### src/rtl/speck_input_loader.sv
// speck_input_loader: assembles 32-bit words (MSW first) into the 128-bit
// SPECK128/128 key and plaintext buses, issues a one-cycle start pulse and
// holds both buses until the downstream chain reports completion.
// Optional feature macro: SPECK_LOADER_KEY_REUSE_EN (a block may skip the key
// load and reuse the previously loaded key when key_reuse is set at finish).
module speck_input_loader #(
  parameter int CNT_W = 16
) (
  input  logic             clk,
  input  logic             rst_n,
  input  logic [31:0]      in_data,
  input  logic             in_valid,
  output logic             in_ready,
  input  logic             key_reuse,
  output logic [127:0]     key,
  output logic [127:0]     plaintext,
  output logic             signal_start,
  input  logic             finished,
  output logic             busy,
  output logic [CNT_W-1:0] block_count
);

  typedef enum logic [1:0] {
    LOAD_KEY  = 2'd0,
    LOAD_PT   = 2'd1,
    START     = 2'd2,
    WAIT_DONE = 2'd3
  } state_e;

  localparam logic [CNT_W-1:0] CNT_ONE = {{(CNT_W-1){1'b0}}, 1'b1};

  state_e           state_q, state_d;
  logic [1:0]       word_cnt_q, word_cnt_d;
  logic [127:0]     key_q, key_d;
  logic [127:0]     pt_q, pt_d;
  logic [CNT_W-1:0] blk_cnt_q, blk_cnt_d;
  logic             in_ready_q, in_ready_d;
  logic             busy_q, busy_d;
  logic             start_q, start_d;
  logic             accept_s;

`ifdef SPECK_LOADER_KEY_REUSE_EN
  logic             key_loaded_q, key_loaded_d;
`else
  logic             unused_key_reuse_s;
  assign unused_key_reuse_s = key_reuse;
`endif

  // Next-state, word assembly and block counting.
  always_comb begin
    state_d    = state_q;
    word_cnt_d = word_cnt_q;
    key_d      = key_q;
    pt_d       = pt_q;
    blk_cnt_d  = blk_cnt_q;
`ifdef SPECK_LOADER_KEY_REUSE_EN
    key_loaded_d = key_loaded_q;
`endif
    accept_s = in_valid && ((state_q == LOAD_KEY) || (state_q == LOAD_PT));

    case (state_q)
      LOAD_KEY: begin
        if (accept_s) begin
          key_d      = {key_q[95:0], in_data};
          word_cnt_d = word_cnt_q + 2'd1;
          if (word_cnt_q == 2'd3) begin
            state_d = LOAD_PT;
`ifdef SPECK_LOADER_KEY_REUSE_EN
            key_loaded_d = 1'b1;
`endif
          end else begin
            state_d = LOAD_KEY;
          end
        end else begin
          state_d = LOAD_KEY;
        end
      end
      LOAD_PT: begin
        if (accept_s) begin
          pt_d       = {pt_q[95:0], in_data};
          word_cnt_d = word_cnt_q + 2'd1;
          if (word_cnt_q == 2'd3) begin
            state_d = START;
          end else begin
            state_d = LOAD_PT;
          end
        end else begin
          state_d = LOAD_PT;
        end
      end
      START: begin
        // finished is deliberately ignored here: the chain has not started yet
        state_d = WAIT_DONE;
      end
      WAIT_DONE: begin
        if (finished) begin
          blk_cnt_d = blk_cnt_q + CNT_ONE;
`ifdef SPECK_LOADER_KEY_REUSE_EN
          if (key_reuse && key_loaded_q) begin
            state_d = LOAD_PT;
          end else begin
            state_d = LOAD_KEY;
          end
`else
          state_d = LOAD_KEY;
`endif
        end else begin
          state_d = WAIT_DONE;
        end
      end
      default: begin
        state_d = LOAD_KEY;
      end
    endcase

    // Outputs are registered from the next state so they line up with it
    in_ready_d = (state_d == LOAD_KEY) || (state_d == LOAD_PT);
    busy_d     = (state_d == START) || (state_d == WAIT_DONE);
    start_d    = (state_d == START);
  end

  // State, data and output registers with asynchronous reset.
  always_ff @(posedge clk or negedge rst_n) begin
    if (!rst_n) begin
      state_q    <= LOAD_KEY;
      word_cnt_q <= 2'd0;
      key_q      <= 128'd0;
      pt_q       <= 128'd0;
      blk_cnt_q  <= {CNT_W{1'b0}};
      in_ready_q <= 1'b1;
      busy_q     <= 1'b0;
      start_q    <= 1'b0;
`ifdef SPECK_LOADER_KEY_REUSE_EN
      key_loaded_q <= 1'b0;
`endif
    end else begin
      state_q    <= state_d;
      word_cnt_q <= word_cnt_d;
      key_q      <= key_d;
      pt_q       <= pt_d;
      blk_cnt_q  <= blk_cnt_d;
      in_ready_q <= in_ready_d;
      busy_q     <= busy_d;
      start_q    <= start_d;
`ifdef SPECK_LOADER_KEY_REUSE_EN
      key_loaded_q <= key_loaded_d;
`endif
    end
  end

  assign in_ready     = in_ready_q;
  assign busy         = busy_q;
  assign signal_start = start_q;
  assign key          = key_q;
  assign plaintext    = pt_q;
  assign block_count  = blk_cnt_q;

endmodule

### config.mk
export PLATFORM = asap7
export DESIGN_NAME = speck_input_loader
export DESIGN_NICKNAME = d
export VERILOG_FILES = /design/src/rtl/speck_input_loader.sv
export SDC_FILE = /design/constraint.sdc
export NUM_CORES = 1
export LEC_CHECK = 0
export BUFFER_PORTS_ARGS = -buffer_cell BUFx2_ASAP7_75t_R
export CORE_MARGIN = 2
export CORE_UTILIZATION = 40
export CORNER = BC
export DETAILED_ROUTE_END_ITERATION = 8
export PLACE_DENSITY = 0.74
export SYNTH_ARGS = -nofsm -noshare
export SYNTH_HDL_FRONTEND = slang
export SYNTH_SLANG_ARGS = --single-unit
### constraint.sdc
# times in ps, capacitances in fF
create_clock -name clk -period 320 [get_ports clk]
set_clock_uncertainty 10 [all_clocks]
set_input_delay 16 -clock clk [delete_from_list [all_inputs] [get_ports clk]]
set_output_delay 16 -clock clk [all_outputs]
set_load 10 [all_outputs]
==> impl_metrics.toml, run 1 <==
[timing]
timing_hold_violations_final = 0
grt_setup_unrepaired = "false"
fmax_ghz = 3.711
min_period_ps = 269.5
worst_pin_slew_ps = 295.8
finalMaxSlewViolations = 0
setup_tns_ps = 0
finalCritPeriodShare_pct = 84.21
setup_viol = 0
slew_headroom_pct = 7.569

[status]
outcome = "finished clean"

[synth]
synth_comb_area_leader = "compound AO/OA/AOI/OAI gates"
syn_area_um2 = 176.6
synth_compound_area_share_pct = 14.82
synth_top_area_share_pct = 59.68
synth_fa_ha_area_share_pct = 0
yosysSeqAreaShare_pct = 59.68
yosys_warnings = 1
synth.avg_cell_area_um2 = 0.1480
synth-simple-area-share_pct = 14.35
synthFlopType = "DFFASRHQNx1"
yosys.area.top_type = "DFFASRHQNx1"
synth.distinct_cells = 23
synth_xor_area_share_pct = 1.296
ys_ff_latch = 278
async_flop_share_pct = 100.0
synth.cells.most_frequent = "278 x DFFASRHQNx1, 278 x INVx1, 193 x OA21x2"
synthCells = 1193
synthTopCellsByArea = "DFFASRHQNx1 60%, OA21x2 11%, INVx1 6.9%"

[place]
dp_hpwl_mm = 3.236
gp_congestion = 0.5891
port_buffers = 310

[power_and_ir_drop]
power_frac_comb_pct = 58.1
p_sw_share_pct = 48.94
netSwitchingPower_w = 0.004330
powerDensity_nw_per_um2 = 37770
pwr-share-seq_pct = 29.4
vdd_drop_max_uv = 13600
internal_power_w = 0.004518
p_leak_nw = 111.6
clkPwrFrac_pct = 12.5

[detailed_routing]
viasPerCell = 6.393
via_count = 13540
first_iter_violations = 269
drcViolationCount = 0
drtPass1Iterations = 4
routed_wl_mm = 4.606
wire_per_inst_um = 2.175
ant_nets = 0

[layout]
area_growth_pct = 32.65
antennaDiodeCount = 0
nets = 1980
drive_gt1_share_pct = 41.34
final_core_util_pct = 53.78

[floorplanning]
die_width_um = 25.01
core_um2 = 435.6
die_h_um = 25.01
pin_count = 312
num_rows = 77
initial_core_util_pct = 40.54
dieArea_um2 = 625.6

[setup_path]
endpoint_kind = "flop"
path_max_fanout = 92
worstPathRequired_ps = 375
critPathArrivalTime_ps = 325
worstSetupPathType = "flop to flop"
crit_start = "busy"
crit_end = "plaintext[10]"
rrSetupSlack_ps = 51
critPathLaunchType = "flop"
timing.rr.start = "busy"
rr_worst_depth = 5
r2r-end = "plaintext[10]"

[clock_tree]
cts_buffers = 34
path_clk_slew_ps = 12
insertion_delay_ps = 71
cts_tree = "done"
htreeDepth = 2
cts_root_buffer = "BUFx4"
cts_sinks = 278
clk_path_buf_depth = 3
cts_setup_buffers = 0

[hold_path]
hold_class = "input port to flop"

[global_route]
grt_max_degree = 93
grt_pass1_vias = 12210
grt-ovfl-total = 0
grt_pass1_wl_mm = 6.918
track_usage_pct = 8.678

[flow_run]
cap_violations = 0
==> cells by family after synthesis <==
family	after synthesis
other	1
AND/OR/NAND/NOR	287
flip-flops	278
buffers and inverters	348
AO/OA/AOI/OAI	265
XOR/XNOR	14
==> power groups by stage <==
stage	sequential [W]	combinational, W	clock, W
finish	0.00260	0.00514	0.00110
global route	0.00264	0.00530	0.00116
CTS	0.00260	0.00515	0.00111
detailed placement	0.00263	0.00500	0
global placement	0.00262	0.00498	0
floorplan	0.00258	0.00404	0
==> worst max-delay path, stage by stage, from the launching register on <==
cell         delay [ps]
DFFASRHQNx1          65
NAND2x2              23
NOR2x2               11
BUFx6f               20
AND2x2               44
AO21x1               17
==> cells in the final DEF (no fill, tap or decap), types with 3 or more instances in the layout <==
master       synthesis  routed
OAI21x1              5       5
BUFx8                0      39
AND2x2              37      37
OA21x2             193     193
NAND2x1             98      97
BUFx4                0       5
OR3x1              104     104
INVx1              278     278
OR5x1                3       3
XNOR2x2             10      10
DFFASRHQNx1        278     278
XNOR2x1              3       3
TIEHIx1              1     278
BUFx6f               1       4
NOR2x1              35      34
BUFx3                2      18
BUFx2               67     492
AO21x1              66      66
INVx3                0       3
OR4x1                5       5
==> how the worst min path moves through the flow <==
stage,to,cells past startpoint,slack [ps],start
CTS,plaintext[24],7,3,in_data[24]
finish,plaintext[15],7,10,in_data[15]
floorplan,in_ready,0,-20,rst_n
detailed placement,key[6],2,23,in_data[6]
global placement,block_count[8],1,18,rst_n
global route,key[5],7,4,in_data[5]
==> metal layers <==
| layer | global-route usage (%) | wire (um) |
|---|---|---|
| M7 | 0 | 0 |
| M6 | 0 | 1 |
| M5 | 2.534 | 244 |
| M4 | 3.677 | 617 |
| M3 | 16.69 | 2101 |
| M2 | 19.89 | 1642 |
==> through the flow <==
stage          area [um2]  total power [W]  worst slack [ps]  hold WS [ps]  cells
4_1_cts             234.2         0.008862             91.34         2.662   2118
2_1_floorplan       188.7         0.006618             119.4        -19.79   1470
3_3_place_gp        213.0         0.007600             95.66         17.99   1886
5_1_grt             234.2         0.009091             60.88         3.638   2118
3_5_place_dp        213.0         0.007634             93.50         22.60   1886
6_report            234.2         0.008848             50.52         9.774   2118
==> repair_timing <==
| item | in CTS | in global routing |
|---|---|---|
| hold buffers | 175 | 0 |
| endpoints found under the hold margin | 179 | 0 |
| setup endpoints to repair | 0 | 0 |
==> flip-flops by register name, summed over array words and instances (netlist names) <==
signal / cells
busy: 1
block_count: 16
word_cnt_q: 2
in_ready: 1
plaintext: 128
state_q: 1
signal_start: 1
key: 128
==> layout make-up <==
class / instances / area [um2]
inverter: 278 / 12.16
timing repair buffer: 507 / 37.66
multi-input combinational: 566 / 54.03
sequential: 278 / 105.4
tie: 278 / 12.16
fill: 2107 / 201.4
clock inverter: 4 / 0.3062
clock buffer: 53 / 8.048
tap: 154 / 4.491
Power figures use the tool's default switching activity.
==> run 2: changes to the inputs <==
==> constraint.sdc (replaced) <==
# times in ps, capacitances in fF
create_clock -name clk -period 250 [get_ports clk]
set_clock_uncertainty 10 [all_clocks]
set_input_delay 12.5 -clock clk [delete_from_list [all_inputs] [get_ports clk]]
set_output_delay 12.5 -clock clk [all_outputs]
set_load 10 [all_outputs]
==> run 2 against run 1 <==
  * Core utilization increased by 0.35 points
  * Critical path type unchanged
  * Non-clock buffer count increased by 9
  * Largest cell class unchanged
  * Critical endpoint is now plaintext[47]
  * Highest routed layer is now M5
  * Clock-buffer cell count increased by 4
  * Die area unchanged
  * Final cell count increased by 0.42%
==> impl_metrics.toml, run 2 (same netlist as run 1, synthesis figures left out) <==
[power_and_ir_drop]
p_leak_nw = 113.2
powerDensity_nw_per_um2 = 48370
vdd_drop_max_uv = 18170

[timing]
worst_pin_slew_ps = 155.4
fin_ws_ps = 19.58
slew_headroom_pct = 51.43
finalMaxSlewViolations = 0
finalCritPeriodShare_pct = 92.17
setup_viol = 0
grt_setup_unrepaired = "false"
setup_tns_ps = 0
timing_hold_violations_final = 0
fmax_ghz = 4.340
min_period_ps = 230.4

[layout]
fillers = 2090
antennaDiodeCount = 0
mostFrequentLayoutCells = "497 x BUFx2, 278 x INVx1, 278 x DFFASRHQNx1, 278 x TIEHIx1, 193 x OA21x2"
final_cells = 2127
layout_commonest_cell = "BUFx2"
area_growth_pct = 33.52
drive_gt1_share_pct = 41.61
seqCellArea_um2 = 105.4
nets = 1989
final_area_um2 = 235.8
multi_input_area_um2 = 54.03

[hold_path]
hold_class = "input port to async pin"

[detailed_routing]
ant_nets = 0
wire_per_inst_um = 2.175
routed_wl_mm = 4.627
drtPass1Iterations = 4
drcViolationCount = 0
first_iter_violations = 263
viasPerCell = 6.315
via_count = 13430

[global_route]
grt_pass1_vias = 12270
grt_max_degree = 73
grt-ovfl-total = 0
track_usage_pct = 8.730
grt_pass1_wl_mm = 6.996

[floorplanning]
initial_core_util_pct = 40.54
die_h_um = 25.01
core_um2 = 435.6
num_rows = 77
pin_count = 312
dieArea_um2 = 625.6
die_width_um = 25.01

[clock_tree]
cts_tree = "done"
cts_root_buffer = "BUFx4"
insertion_delay_ps = 71
htreeDepth = 2
cts_setup_buffers = 0
path_clk_slew_ps = 11
clk_path_buf_depth = 3
cts_sinks = 278
cts_buffers = 34

[place]
port_buffers = 310
placedCellCount = 1891
dp_hpwl_mm = 3.271
placed_cell_area_um2 = 213.9
post-place-ws_ps = 31.87
gp_congestion = 0.5849

[setup_path]
worstSetupPathType = "flop to flop"
worstPathRequired_ps = 296
critPathLaunchType = "flop"
endpoint_kind = "flop"
critPathArrivalTime_ps = 276
path_max_fanout = 72

[flow_run]
cap_violations = 0

[status]
outcome = "finished clean"
==> run 2: through the flow <==
step                utilization (%)  hold slack (ps)  total power [W]
floorplan                         -           -23.29         0.008471
global placement              49.11            11.53         0.009759
detailed placement            49.11            11.49         0.009802
CTS                           54.11           0.3036          0.01144
global route                  54.13           0.4465          0.01173
finish                        54.13            3.190          0.01141
==> run 2: where the power goes <==
part	switching [W]	internal [W]	total (W)
registers	0.000447	0.00288	0.00333
logic	0.00451	0.00210	0.00661
clock network	0.000584	0.000880	0.00146
total	0.00554	0.00587	0.0114
==> run 2: area by class of cell <==
type / count / area share [%]
clock buffers: 57 / 3.735
inverters: 278 / 5.157
multi-input cells: 566 / 22.92
flip-flops and latches: 278 / 44.69
well taps: 154 / 1.905
tie cells: 278 / 5.157
repair buffers: 516 / 16.44
==> run 2: repair_timing <==
item / 4_1_cts / 5_1_grt
setup endpoints to repair: 0 / 0
endpoints found under the hold margin: 403 / 1
hold buffers: 178 / 1
resized for setup: 0 / 0
==> run 2: path summary, 6_finish.rpt <==
| path | startpoint | end | slack (ps) | depth (start not counted) |
|---|---|---|---|---|
| max in group asynchronous | rst_n | key[104] | 118 | 6 |
| worst max register to register | busy | plaintext[47] | 20 | 4 |
| worst max-delay path | busy | plaintext[47] | 20 | 4 |
| worst min register to register | key[63] | key[95] | 33 | 2 |
| min in group clk | in_data[27] | plaintext[27] | 7 | 7 |
| worst min-delay path | rst_n | block_count[8] | 3 | 5 |
==> run 2: metal layers <==
metal  wire (um)  GRT usage [%]  up-vias  share of wire [%]
M7             0              0        -                  0
M6             0              0        0                  0
M5           253          2.783        0                5.5
M4           578          3.603      254                 12
M3          2123          16.56     1039                 46
M2          1671          20.16     7261                 36
M1             -              -     4879                  -
==> run 2: critical path, stage by stage, from the launching register on <==
cell and delay [ps]:
DFFASRHQNx1 65, NAND2x2 24, BUFx6f 25, OR3x1 26
OA21x2 16
==> run 3: changes to the inputs <==
--- a/config.mk
+++ b/config.mk
@@ -5,12 +5,13 @@
 export SDC_FILE = /design/constraint.sdc
 export NUM_CORES = 1
 export LEC_CHECK = 0
-export BUFFER_PORTS_ARGS = -buffer_cell BUFx2_ASAP7_75t_R
 export CORE_MARGIN = 2
 export CORE_UTILIZATION = 40
 export CORNER = BC
 export DETAILED_ROUTE_END_ITERATION = 8
-export PLACE_DENSITY = 0.74
+export DONT_BUFFER_PORTS = 1
+export HOLD_SLACK_MARGIN = 12.0
+export PLACE_DENSITY = 0.68
 export SYNTH_ARGS = -nofsm -noshare
 export SYNTH_HDL_FRONTEND = slang
 export SYNTH_SLANG_ARGS = --single-unit
==> run 3 against run 2 <==
  * Via count shrank 1.7%
  * Largest cell class unchanged
  * Cell area shrank 4.9%
  * Critical endpoint is now plaintext[3]
  * Clock-buffer cell count shrank 1
==> impl_metrics.toml, run 3 (same netlist as run 1, synthesis figures left out) <==
[floorplanning]
die_h_um = 25.01
pin_count = 312
num_rows = 77
dieArea_um2 = 625.6
initial_core_util_pct = 40.54
die_width_um = 25.01
core_um2 = 435.6

[timing]
fmax_ghz = 4.213
setup_viol = 0
min_period_ps = 237.4
fin_ws_ps = 12.64
timing_hold_violations_final = 0
finalMaxSlewViolations = 0
setup_tns_ps = 0
slew_headroom_pct = 24.81
grt_setup_unrepaired = "false"
worst_pin_slew_ps = 240.6
finalCritPeriodShare_pct = 94.94

[setup_path]
endpoint_kind = "flop"
worstPathRequired_ps = 297
worstPathCellList = "BUFx6f, NOR2x2, BUFx6f, AND2x2, BUFx2, AO21x1, BUFx2"
path_max_fanout = 67
cpPeakStageDelay_ps = 54
cp_slowest_cell = "DFFASRHQNx1"
critPathArrivalTime_ps = 284
worstSetupPathType = "flop to flop"
critPathLaunchType = "flop"

[place]
port_buffers = 0
post-place-ws_ps = 28.28
gp_congestion = 0.5632
dp_hpwl_mm = 3.083

[detailed_routing]
wl_m4_um = 737
first_iter_violations = 361
drcViolationCount = 0
routed_wl_mm = 4.818
wl_m3_mm = 2.148
wire_per_inst_um = 2.462
m2Wirelength_mm = 1.556
viasPerCell = 6.749
drtPass1Iterations = 4
ant_nets = 0
via_count = 13210

[layout]
nets = 1820
fillers = 2068
antennaDiodeCount = 0
seqCellArea_um2 = 105.4
multi_input_area_um2 = 54.03
area_growth_pct = 26.97
final_core_util_pct = 51.48
mostFrequentLayoutCells = "335 x BUFx2, 278 x INVx1, 278 x DFFASRHQNx1, 278 x TIEHIx1, 193 x OA21x2"
drive_gt1_share_pct = 36.11
layout_commonest_cell = "BUFx2"

[clock_tree]
cts_sinks = 278
cts_root_buffer = "BUFx4"
htreeDepth = 2
cts_buffers = 35
path_clk_slew_ps = 12
clk_path_buf_depth = 3
insertion_delay_ps = 73
cts_tree = "done"

[power_and_ir_drop]
vdd_drop_max_uv = 15680
p_leak_nw = 105.5
powerDensity_nw_per_um2 = 47920

[global_route]
grt_max_degree = 279
grt_pass1_vias = 11900
track_usage_pct = 8.953
grt-ovfl-total = 0
grt_pass1_wl_mm = 7.031

[hold_path]
hold_class = "input port to flop"

[flow_run]
cap_violations = 0

[status]
outcome = "finished clean"
[run 3: cell types whose count changed in the layout (fill, tap and decap cells not counted), sizes merged]
cell	delta
BUF	-171
INV	+1
[run 3: metal layers]
metal / share of wire, % / up-vias / track usage, %
M1: - / 4539 / -
M2: 32 / 7142 / 18.65
M3: 45 / 1203 / 17.03
M7: 0.33 / - / 0.2435
M6: 0.021 / 6 / 0.009768
M5: 7.4 / 10 / 3.773
M4: 15 / 307 / 4.725
[run 3: critical path: cells and delay by family, from the launching register on]
kind	cells	cell delay (ps)
AO/OA/AOI/OAI	1	10
buffers and inverters	4	82
flip-flops	1	54
AND/OR/NAND/NOR	2	42
[run 3: worst paths after layout]
kind	from	endpoint	slack, ps	cells past startpoint
max in group asynchronous	rst_n	key[110]	33	9
hold / removal	in_data[20]	key[20]	19	8
setup / recovery	state_q[0]	plaintext[3]	13	7
hold reg to reg	key[33]	key[65]	35	2
setup reg to reg	state_q[0]	plaintext[3]	13	7
min in group asynchronous	rst_n	plaintext[89]	25	8
[run 3: report_power, final]
| group | leakage [nW] | total (W) | switching (W) | internal (W) |
|---|---|---|---|---|
| Sequential | 33.6 | 0.00334 | 0.000455 | 0.00289 |
| Clock | 7.49 | 0.00148 | 0.000601 | 0.000879 |
| Combinational | 64.3 | 0.00592 | 0.00435 | 0.00158 |
[run 3: layout make-up]
type	instances	share of cell area, %
Sequential cell	278	47.00
Multi-Input combinational cell	566	24.10
Timing Repair Buffer	346	12.14
Inverter	278	5.423
Tie cell	278	5.423
Clock buffer	56	3.882
Tap cell	154	2.003
Clock inverter	1	0.03251
[run 3: what timing repair did]
item,in CTS,in global routing
setup buffers,0,2
resized for setup,0,0
endpoints found under the setup margin,0,2
hold endpoints to repair,556,178
hold buffers,317,8
[run 3: metrics by stage]
| stage | total power [W] | hold slack, ps | cell area (um2) | std cells |
|---|---|---|---|---|
| 5_1_grt | 0.01103 | 12.82 | 224.2 | 1957 |
| 3_3_place_gp | 0.008892 | -2.306 | 190.8 | 1571 |
| 2_1_floorplan | 0.008471 | -23.29 | 188.7 | 1470 |
| 4_1_cts | 0.01070 | -81.37 | 222.7 | 1945 |
| 6_report | 0.01075 | 18.53 | 224.2 | 1957 |
| 3_5_place_dp | 0.008930 | -3.965 | 190.8 | 1571 |
